**src/rtl/dht11_uart_reporter.sv**
```systemverilog
`default_nettype none
// ============================================================================
//  Module      : dht11_uart_reporter
//  Description : Formats each DHT11 reading as the 13-byte ASCII line
//                "H=hhh T=ttt\r\n" and feeds it byte by byte to a UART
//                transmitter using its busy/done handshake.
//  Revision    : 1.0  initial release
// ============================================================================
module dht11_uart_reporter #(
    parameter logic [7:0] TAG_H   = 8'h48,
    parameter logic [7:0] TAG_T   = 8'h54,
    parameter logic [7:0] ERR_CHR = 8'h2D
) (
    input  logic       clk,
    input  logic       reset,
    input  logic       i_valid,
    input  logic [7:0] i_humidity,
    input  logic [7:0] i_temperature,
    input  logic       i_chk_ok,
    input  logic       tx_busy,
    input  logic       tx_done,
    output logic       tx_start,
    output logic [7:0] tx_data,
    output logic       o_busy,
    output logic       o_drop
);

    typedef enum logic [1:0] {
        S_IDLE = 2'd0,
        S_CONV = 2'd1,
        S_SEND = 2'd2,
        S_WAIT = 2'd3
    } state_t;

    localparam logic [3:0] c_LAST_IDX = 4'd12;
    localparam logic [2:0] c_LAST_DD  = 3'd7;

    state_t      r_state;
    // Each value is held as {hundreds, tens, units, binary} and shifted as one word.
    logic [19:0] r_hum_sr;
    logic [19:0] r_tmp_sr;
    logic        r_chk;
    logic [2:0]  r_cnt;
    logic [3:0]  r_idx;
    logic [7:0]  w_line_byte;

    // One double-dabble step: add 3 to every BCD nibble >= 5, then shift left.
    // The top bit of an 8-bit conversion is always zero, so rotating it into
    // the LSB is the same as a zero fill.
    function automatic logic [19:0] dd_step(input logic [19:0] sr);
        logic [19:0] adj;
        adj = sr;
        if (sr[19:16] >= 4'd5) adj[19:16] = sr[19:16] + 4'd3;
        if (sr[15:12] >= 4'd5) adj[15:12] = sr[15:12] + 4'd3;
        if (sr[11:8]  >= 4'd5) adj[11:8]  = sr[11:8]  + 4'd3;
        return {adj[18:0], adj[19]};
    endfunction

    // ASCII digit, or the error character when the checksum failed.
    function automatic logic [7:0] digit(input logic ok, input logic [3:0] nib);
        return ok ? {4'h3, nib} : ERR_CHR;
    endfunction

    // Select the line byte addressed by the current index.
    always_comb begin
        w_line_byte = 8'h00;
        case (r_idx)
            4'd0:    w_line_byte = TAG_H;
            4'd1:    w_line_byte = 8'h3D;
            4'd2:    w_line_byte = digit(r_chk, r_hum_sr[19:16]);
            4'd3:    w_line_byte = digit(r_chk, r_hum_sr[15:12]);
            4'd4:    w_line_byte = digit(r_chk, r_hum_sr[11:8]);
            4'd5:    w_line_byte = 8'h20;
            4'd6:    w_line_byte = TAG_T;
            4'd7:    w_line_byte = 8'h3D;
            4'd8:    w_line_byte = digit(r_chk, r_tmp_sr[19:16]);
            4'd9:    w_line_byte = digit(r_chk, r_tmp_sr[15:12]);
            4'd10:   w_line_byte = digit(r_chk, r_tmp_sr[11:8]);
            4'd11:   w_line_byte = 8'h0D;
            4'd12:   w_line_byte = 8'h0A;
            default: w_line_byte = 8'h00;
        endcase
    end

    // Capture, convert, then send the line one byte per tx handshake.
    always_ff @(posedge clk) begin
        if (reset) begin
            r_state  <= S_IDLE;
            r_hum_sr <= 20'd0;
            r_tmp_sr <= 20'd0;
            r_chk    <= 1'b0;
            r_cnt    <= 3'd0;
            r_idx    <= 4'd0;
            tx_start <= 1'b0;
            tx_data  <= 8'h00;
            o_busy   <= 1'b0;
            o_drop   <= 1'b0;
        end else begin
            tx_start <= 1'b0;
            // Any reading arriving outside IDLE, including the cycle WAIT
            // returns to IDLE, is discarded.
            o_drop   <= i_valid && (r_state != S_IDLE);
            case (r_state)
                S_IDLE: begin
                    if (i_valid) begin
                        r_hum_sr <= {12'd0, i_humidity};
                        r_tmp_sr <= {12'd0, i_temperature};
                        r_chk    <= i_chk_ok;
                        r_cnt    <= 3'd0;
                        o_busy   <= 1'b1;
                        r_state  <= S_CONV;
                    end
                end
                S_CONV: begin
                    r_hum_sr <= dd_step(r_hum_sr);
                    r_tmp_sr <= dd_step(r_tmp_sr);
                    r_cnt    <= r_cnt + 3'd1;
                    if (r_cnt == c_LAST_DD) begin
                        r_idx   <= 4'd0;
                        r_state <= S_SEND;
                    end
                end
                S_SEND: begin
                    if (!tx_busy) begin
                        tx_start <= 1'b1;
                        tx_data  <= w_line_byte;
                        r_state  <= S_WAIT;
                    end
                end
                S_WAIT: begin
                    if (tx_done) begin
                        if (r_idx == c_LAST_IDX) begin
                            o_busy  <= 1'b0;
                            r_state <= S_IDLE;
                        end else begin
                            r_idx   <= r_idx + 4'd1;
                            r_state <= S_SEND;
                        end
                    end
                end
                default: r_state <= S_IDLE;
            endcase
        end
    end

endmodule
`default_nettype wire

```
**config.mk**
```make
export PLATFORM = asap7
export DESIGN_NAME = dht11_uart_reporter
export DESIGN_NICKNAME = d
export VERILOG_FILES = /design/src/rtl/dht11_uart_reporter.sv
export SDC_FILE = /design/constraint.sdc
export NUM_CORES = 1
export LEC_CHECK = 0
export BUFFER_PORTS_ARGS = -buffer_cell BUFx2_ASAP7_75t_R
export CELL_PAD_IN_SITES_DETAIL_PLACEMENT = 0
export CELL_PAD_IN_SITES_GLOBAL_PLACEMENT = 2
export CORE_MARGIN = 1.5
export CORE_UTILIZATION = 35
export CORNER = BC
export DETAILED_ROUTE_END_ITERATION = 12
export PLACE_DENSITY = 0.84
export SYNTH_ARGS = -nofsm -noshare
export SYNTH_HDL_FRONTEND = slang
export SYNTH_SLANG_ARGS = --single-unit
```
**constraint.sdc**
```tcl
# times in ps, capacitances in fF
create_clock -name clk -period 233 [get_ports clk]
set_clock_uncertainty 20 [all_clocks]
set_input_delay 11.65 -clock clk [delete_from_list [all_inputs] [get_ports clk]]
set_output_delay 11.65 -clock clk [all_outputs]
set_load 3 [all_outputs]
```
Yosys cells after proc, flatten, opt, wreduce, memory -nomap -nowiden
Cells that the tools add are included.
W data, S select, Z words.

word-level totals
  bits in registers = 61
  input bits = 22
  word-level logic and storage cells = 97

operators by class
  reductions and logical operators = 15
  equality and inequality tests = 22
  muxes and demuxes = 34
  $lt $le $gt $ge = 6
  bitwise gates (word level) = 2
  add/sub/neg operators = 8

operators by type and width
  cell                   number
  $pmux W7 S12           1
  $pmux W20 S2           2
  $mux W20               2
  $mux W4                9
  $mux W5                6
  $add A4 B2 Y4 const B  6
  $ge A4 B3 Y1 const B   6
  $eq A4 B4 Y1 const B   5
  $eq A4 B3 Y1 const B   4
  $ne A2 B2 Y1 const B   6
  $reduce_and A4 Y1      3
  $mux W2                5
  $eq A4 B2 Y1 const B   2
  $pmux W2 S4            1
  $pmux W4 S2            1
  $reduce_bool A2 Y1     4
  $pmux W3 S2            1
  $reduce_and A2 Y1      3
  $add A4 B1 Y4 const B  1
  $eq A2 B2 Y1 const B   2
  $eq A4 B1 Y1 const B   1
  $logic_not A4 Y1       1
  $mux W1                4
  $reduce_or A2 Y1       2
  8 further kinds        9

Logic depth before layout (Yosys ltp)
Gate-level depths: netlist (run 1).

  depth in word-level cells = 4
  gate-level depth with buffers = 7

Worst setup path after synthesis (run 1)
Ideal clock, no wire load.

  path type = reg-to-reg
  start point = register r_state[0]
  end point = register tx_data[6]
  stages on the path, launching flop included = 6
  arrival = 156.5 ps
  path slack = 41.4 ps
  required time = 198.0 ps
  setup time = 15.0 ps
  period minus slack after synthesis = 191.6 ps
  cell sequence = DFFHQNx1 BUFx2 AND3x1 AND4x1 AO21x1 AND2x2

between the ends
  longest elaborated chain between the ends = 2

RTL lines
  item                                line  RTL
  start, declared                     38    state_t r_state;
  start signal, assigned              88    r_state <= S_IDLE;
  start signal, assigned              111   r_state <= S_CONV;
  start signal, assigned              120   r_state <= S_SEND;
  $eq A2 B2 Y1                        103   case (r_state)
  $reduce_and A2 Y1 (no source line)  --
  end signal, assigned                126   tx_data <= w_line_byte;
  end, declared                       23    output logic [7:0] tx_data,

No other way between the ends.
A chain may end at the register's enable or synchronous reset.

Worst setup path after layout (run 1)
  start point = register r_state[1]
  end point = register r_tmp_sr[2]

between the ends
  longest elaborated chain between the ends = 3
  elaborated cells between the ends (all ways) = 6
  classes of those cells = 2 x eq/ne; 1 x mux; 3 x reduce/logical

RTL lines
  item                                                                 line  RTL
  $eq A2 B1 Y1 or $logic_not A2 Y1 (tied branches)                     103
  $reduce_bool A2 Y1 (no source line) or $ne A2 B2 Y1 (tied branches)  --
  $reduce_and A2 Y1 (no source line)                                   --
  end signal, assigned                                                 107   r_tmp_sr <= {12'd0, i_temperature};
  end signal, assigned                                                 116   r_tmp_sr <= dd_step(r_tmp_sr);
  end, declared                                                        41    logic [19:0] r_tmp_sr;

Parallel ways exist; a longest one is shown, timed or not.

==> flow_metrics.py, run 1 <==
metrics = {
    "route": {
        "routedWlPerCell_um": 1.893,
        "drc": 0,
        "vias": 4131,
        "wl_m4_um": 71,
        "via_per_inst": 6.772,
        "dr.pass1.iters": 4,
        "wirelength_um": 1155,
        "drt_iter0_markers": 142,
        "wl_m2_um": 484,
        "ant_nets": 0,
        "m3_length_um": 557,
    },
    "synthesis": {
        "async_flop_share_pct": 0,
        "yosys_most_used_dff": "DFFHQNx1",
        "syn-num-nets": 451,
        "synth_cell_types": 34,
        "syn-cell-area_um2": 52.96,
        "syn_area_per_cell_um2": 0.1234,
        "yosys.area.top_type": "DFFHQNx1",
        "syn_inst": 429,
        "ys_ff_latch": 60,
        "yosys_warnings": 1,
        "yosysSeqAreaShare_pct": 33.04,
        "synth_top_area_share_pct": 33.04,
        "synth.area.top_cells": "DFFHQNx1 33%, AO21x1 6.1%, OA211x2 5.9%",
    },
    "clock_network": {
        "tritoncts": "built",
        "cts.sinks": 60,
        "cts_setup_buffers": 0,
        "cts_buffers": 9,
        "clockBufferDepth": 2,
        "root_buffer": "BUFx4",
        "worstSkewPairLatency_ps": 46,
        "clkSlewWorstSetupHoldPaths_ps": 16,
        "ctsHtreeMaxLevel": 3,
    },
    "placement": {
        "dp_hpwl_um": 797.5,
        "pre_cts_slack_ps": 30.68,
        "globalplace.congestion": 0.5463,
        "port_buffers": 31,
    },
    "cells_and_area": {
        "syn2layout_area_growth_pct": 19.55,
        "fillers": 734,
        "final_nets": 537,
        "final_util_pct": 42.51,
        "drive_above_1_share_pct": 44.81,
        "final_cell_mix": "94 x BUFx2, 60 x DFFHQNx1, 40 x INVx1",
        "layout_commonest_cell": "BUFx2",
        "antenna_cells": 0,
    },
    "timing": {
        "maxSlewHeadroom_pct": 73.13,
        "setup_ws_ps": 7.432,
        "setup_viol": 0,
        "fin_crit_sh_pct": 96.81,
        "final-hold-violation-count": 0,
        "worstMarginPinSlew_ps": 85.99,
        "setup-tns-final_ps": 0,
        "max_freq_mhz": 4433,
        "grt_setup_unrepaired": "false",
        "drv_slew": 0,
        "period_needed_ps": 225.6,
    },
    "worst_hold_path": {
        "hold_path_class": "in2reg",
    },
    "floorplan": {
        "rows": 45,
        "core-area_um2": 148.9,
        "die_h_um": 15.30,
        "dieArea_um2": 234.1,
        "die_w_um": 15.30,
        "start_util_pct": 35.56,
        "io_pins": 33,
    },
    "setup_path": {
        "start_kind": "register",
        "cp_cell_sequence": "BUFx3 -> NAND2x2 -> BUFx3 -> NAND2x1 -> BUFx2 -> OA211x2 -> AOI211x1",
        "crit_arrival_ps": 240,
        "crit_slowest_cell": "DFFHQNx1",
        "required_ps": 248,
        "cp_common_cell": "BUFx3",
        "timing.critical_path.to_type": "register",
        "path_class": "reg2reg",
        "critPathMaxStageDelay_ps": 39,
        "ff2ff_setup_slack_ps": 7,
        "worst-path-max-fanout": 18,
    },
    "global_routing": {
        "grt_start_max_net_pins": 29,
        "first_global_vias": 4009,
        "globalRouteOverflowTotal": 0,
        "grt_pass1_wl_um": 1914,
        "grt_usage_pct": 6.363,
    },
    "power": {
        "power.density_nw_per_um2": 14110,
        "peakVddDrop_uv": 4212,
        "power_leakage_nw": 40.51,
    },
    "job": {
        "max_cap_viol_count": 0,
    },
    "run_status": {
        "outcome": "finished clean",
    },
}
## worst max-delay path, delay by kind of cell (launching register included)
family                 cells  cell delay [ps]
buffers and inverters      3               69
AND/OR/NAND/NOR            2               41
AO/OA/AOI/OAI              2               39
flip-flops                 1               39
## state kept, by name (all words and copies together), names as in the netlist
| register | count |
|---|---|
| r_state | 2 |
| r_idx | 4 |
| tx_start | 1 |
| o_drop | 1 |
| r_chk | 1 |
| r_hum_sr | 20 |
| tx_data | 7 |
| o_busy | 1 |
| r_tmp_sr | 20 |
| r_cnt | 3 |
## power breakdown
part	internal (mW)	switching, mW
clock	0.198	0.149
combinational	0.0643	0.0674
sequential	0.405	0.00953
total	0.667	0.226
## layer usage
metal  share of wire [%]  track usage [%]
M2                    42            14.44
M3                    48            12.44
M4                   6.1            1.925
M5                   3.5            2.139
M6                     0                0
M7                     0                0
## kinds of logic after synthesis
family          synth area share, %
compound gates                32.76
buf+inv                       8.893
xor+xnor                      2.120
simple gates                  23.10
other cells                 0.08260
flops                         33.04
## through the flow
| step | power [mW] | area (µm²) | instances | hold WS, ps |
|---|---|---|---|---|
| global route | 0.9170 | 63.31 | 610 | 3.130 |
| global placement | 0.5332 | 56.83 | 532 | 17.71 |
| CTS | 0.8953 | 63.31 | 610 | 2.242 |
| floorplan | 0.5134 | 52.95 | 429 | -2.733 |
| finish | 0.8932 | 63.31 | 610 | 3.218 |
| detailed placement | 0.5335 | 56.83 | 532 | 17.68 |
## cells in the mapped netlist, types with 2 or more instances
cell type / count
OR4x1: 8
AND4x1: 8
AO221x1: 5
OA31x2: 2
INVx1: 40
AO32x1: 9
BUFx2: 25
OA21x2: 26
NAND2x1: 30
OA211x2: 27
OR3x1: 21
DFFHQNx1: 60
OR2x2: 5
INVx2: 4
AO21x1: 37
AOI211x1: 15
XNOR2x2: 6
AOI21x1: 11
OAI22x1: 6
AND3x1: 15
OAI21x1: 10
AND2x2: 34
BUFx3: 4
BUFx6f: 3
NOR2x1: 9
## timing repair
action	CTS	global route
hold buffers	62	0
resized for setup	0	0
hold endpoints to repair	35	0
endpoints found under the setup margin	0	1
## final timing paths
path	start	end	cells past startpoint
worst min-delay path	i_chk_ok	r_chk	5
worst max register to register	r_state[1]	r_tmp_sr[2]	7
worst max-delay path	r_state[1]	r_tmp_sr[2]	7
worst min register to register	r_tmp_sr[6]	r_tmp_sr[6]	1
## final cells by class
| type | instances | area, µm² | share of cell area, % |
|---|---|---|---|
| repair buffers | 108 | 8.500 | 13.43 |
| flip-flops and latches | 60 | 17.50 | 27.64 |
| multi-input cells | 291 | 30.71 | 48.50 |
| well taps | 90 | 2.624 | 4.146 |
| tie cells | 1 | 0.04374 | 0.06909 |
| clock inverters | 2 | 0.1458 | 0.2303 |
| clock buffers | 14 | 1.808 | 2.856 |
| inverters | 44 | 1.983 | 3.132 |
No activity file was read; power rests on OpenSTA's default activity.
==> inputs of run 2 (changes only) <==
Settings changed: BUFFER_PORTS_ARGS -buffer_cell BUFx2_ASAP7_75t_R to unset, DONT_BUFFER_PORTS set to 1, PLACE_DENSITY 0.84 to 0.81.
==> flow_metrics.py, run 2 (same netlist as run 1, synthesis figures left out) <==
metrics = {
    "run_status": {
        "outcome": "finished clean",
    },
    "power": {
        "switching_share_pct": 24.87,
        "peakVddDrop_uv": 4168,
        "power_leakage_nw": 39.72,
        "p_clk_share_pct": 39.9,
        "seqPwrFrac_pct": 45.3,
        "power.density_nw_per_um2": 14640,
        "internal_power_mw": 0.6872,
        "p_sw_mw": 0.2275,
        "combinationalPowerShare_pct": 14.8,
    },
    "timing": {
        "drv_slew": 0,
        "fin_crit_sh_pct": 97.82,
        "setup_ws_ps": 5.082,
        "max_freq_mhz": 4388,
        "grt_setup_unrepaired": "false",
        "setup_viol": 0,
        "period_needed_ps": 227.9,
        "final-hold-violation-count": 0,
        "setup-tns-final_ps": 0,
        "worstMarginPinSlew_ps": 133.1,
        "maxSlewHeadroom_pct": 58.39,
    },
    "route": {
        "drt_iter0_markers": 139,
        "dr.pass1.iters": 3,
        "vias": 4243,
        "routedWlPerCell_um": 1.985,
        "drc": 0,
        "wirelength_um": 1193,
        "via_per_inst": 7.060,
        "ant_nets": 0,
    },
    "cells_and_area": {
        "top_regs": "r_hum_sr x20, r_tmp_sr x20, tx_data x7",
        "fin_cells": 601,
        "final_area_um2": 62.48,
        "final_nets": 529,
        "layout_commonest_cell": "BUFx2",
        "syn2layout_area_growth_pct": 17.98,
        "final_cell_mix": "87 x BUFx2, 60 x DFFHQNx1, 40 x INVx1",
        "drive_above_1_share_pct": 43.84,
        "antenna_cells": 0,
    },
    "floorplan": {
        "die_w_um": 15.30,
        "core-area_um2": 148.9,
        "dieArea_um2": 234.1,
        "rows": 45,
        "die_h_um": 15.30,
        "io_pins": 33,
        "start_util_pct": 35.56,
    },
    "placement": {
        "postPlaceCellArea_um2": 54.08,
        "dp_hpwl_um": 798,
        "pre_cts_slack_ps": 27.80,
        "port_buffers": 0,
        "dp.cells": 500,
        "globalplace.congestion": 0.5506,
    },
    "setup_path": {
        "crit_slowest_cell": "OA21x2",
        "required_ps": 247,
        "ff2ff_setup_slack_ps": 5,
        "start_kind": "register",
        "path_buf_inv": 2,
        "crit_arrival_ps": 242,
        "critPathMaxStageDelay_ps": 48,
        "timing.critical_path.to_type": "register",
        "cp_cell_sequence": "INVx2 -> OA21x2 -> OA211x2 -> BUFx2 -> AOI211x1",
        "worst-path-max-fanout": 29,
        "worstRegToRegCells": 5,
        "reg2reg_from": "r_state[0]",
        "critPathTopFamily": "compound AO/OA/AOI/OAI gates",
        "path_class": "reg2reg",
        "r2r_end": "r_hum_sr[4]",
    },
    "global_routing": {
        "grt_start_max_net_pins": 32,
        "globalRouteOverflowTotal": 0,
        "grt_pass1_wl_um": 1892,
        "grt_usage_pct": 6.353,
        "first_global_vias": 3934,
    },
    "worst_hold_path": {
        "hold_path_class": "in2reg",
        "hold_depth": 5,
        "hold_path.startpoint": "i_chk_ok",
        "hold_end": "r_chk",
    },
    "clock_network": {
        "worstSkewPairLatency_ps": 47,
        "cts_setup_buffers": 0,
        "clockBufferDepth": 2,
        "tritoncts": "built",
        "root_buffer": "BUFx4",
        "ctsHtreeMaxLevel": 3,
        "cts_buffers": 9,
        "clkSlewWorstSetupHoldPaths_ps": 17,
        "cts.sinks": 60,
    },
    "job": {
        "max_cap_viol_count": 0,
    },
}
-- run 2: worst max-delay path by stage --
stage / start / to / cells past startpoint / slack, ps
floorplan: r_state[0] / tx_data[6] / 5 / 41
global placement: r_idx[2] / tx_data[2] / 6 / 28
detailed placement: r_idx[1] / r_idx[1] / 5 / 28
CTS: r_state[1] / r_hum_sr[6] / 8 / 5
global route: r_state[0] / r_hum_sr[4] / 5 / 0.7
finish: r_state[0] / r_hum_sr[4] / 5 / 5
-- run 2: worst reg2reg max path, stage by stage, from the launching register on --
cell      delay, ps
DFFHQNx1         43
INVx2            22
OA21x2           51
OA211x2          53
BUFx2            15
AOI211x1         11
-- run 2: power by group through the flow --
| stage | logic (mW) | clock network [mW] | registers [mW] |
|---|---|---|---|
| 6_report | 0.135 | 0.365 | 0.414 |
| 5_1_grt | 0.140 | 0.381 | 0.415 |
| 4_1_cts | 0.134 | 0.369 | 0.414 |
| 3_5_place_dp | 0.0872 | 0 | 0.428 |
| 3_3_place_gp | 0.0865 | 0 | 0.427 |
| 2_1_floorplan | 0.0857 | 0 | 0.428 |
-- run 2: cell type report --
| class | instances | area (µm²) |
|---|---|---|
| Fill cell | 750 | 86.46 |
| Timing Repair Buffer | 100 | 7.582 |
| Tie cell | 1 | 0.04374 |
| Tap cell | 90 | 2.624 |
| Clock buffer | 13 | 1.895 |
| Clock inverter | 2 | 0.1458 |
| Sequential cell | 60 | 17.50 |
| Multi-Input combinational cell | 291 | 30.71 |
| Inverter | 44 | 1.983 |
-- run 2: stage by stage --
stage               power, mW  util, %  hold slack [ps]
finish                 0.9147    41.95            3.957
global route           0.9365    41.95            2.970
CTS                    0.9168    41.89            2.473
detailed placement     0.5148    36.31           -6.153
global placement       0.5140    36.31           -6.279
floorplan              0.5134        -           -2.733
-- run 2: timing repair --
action | in CTS | in global routing
gates resized for setup | 0 | 3
setup endpoints to repair | 0 | 10
endpoints found under the hold margin | 49 | 0
hold buffers | 86 | 0
-- run 2: routing by layer --
metal  vias up  track usage (%)  routed length (µm)
M1        1671                -                   -
M2        2328            14.24                 499
M3         204            12.52                 574
M4          40            1.312                  70
M5           0            2.846                  48
M6           0                0                   0
M7           -                0                   0
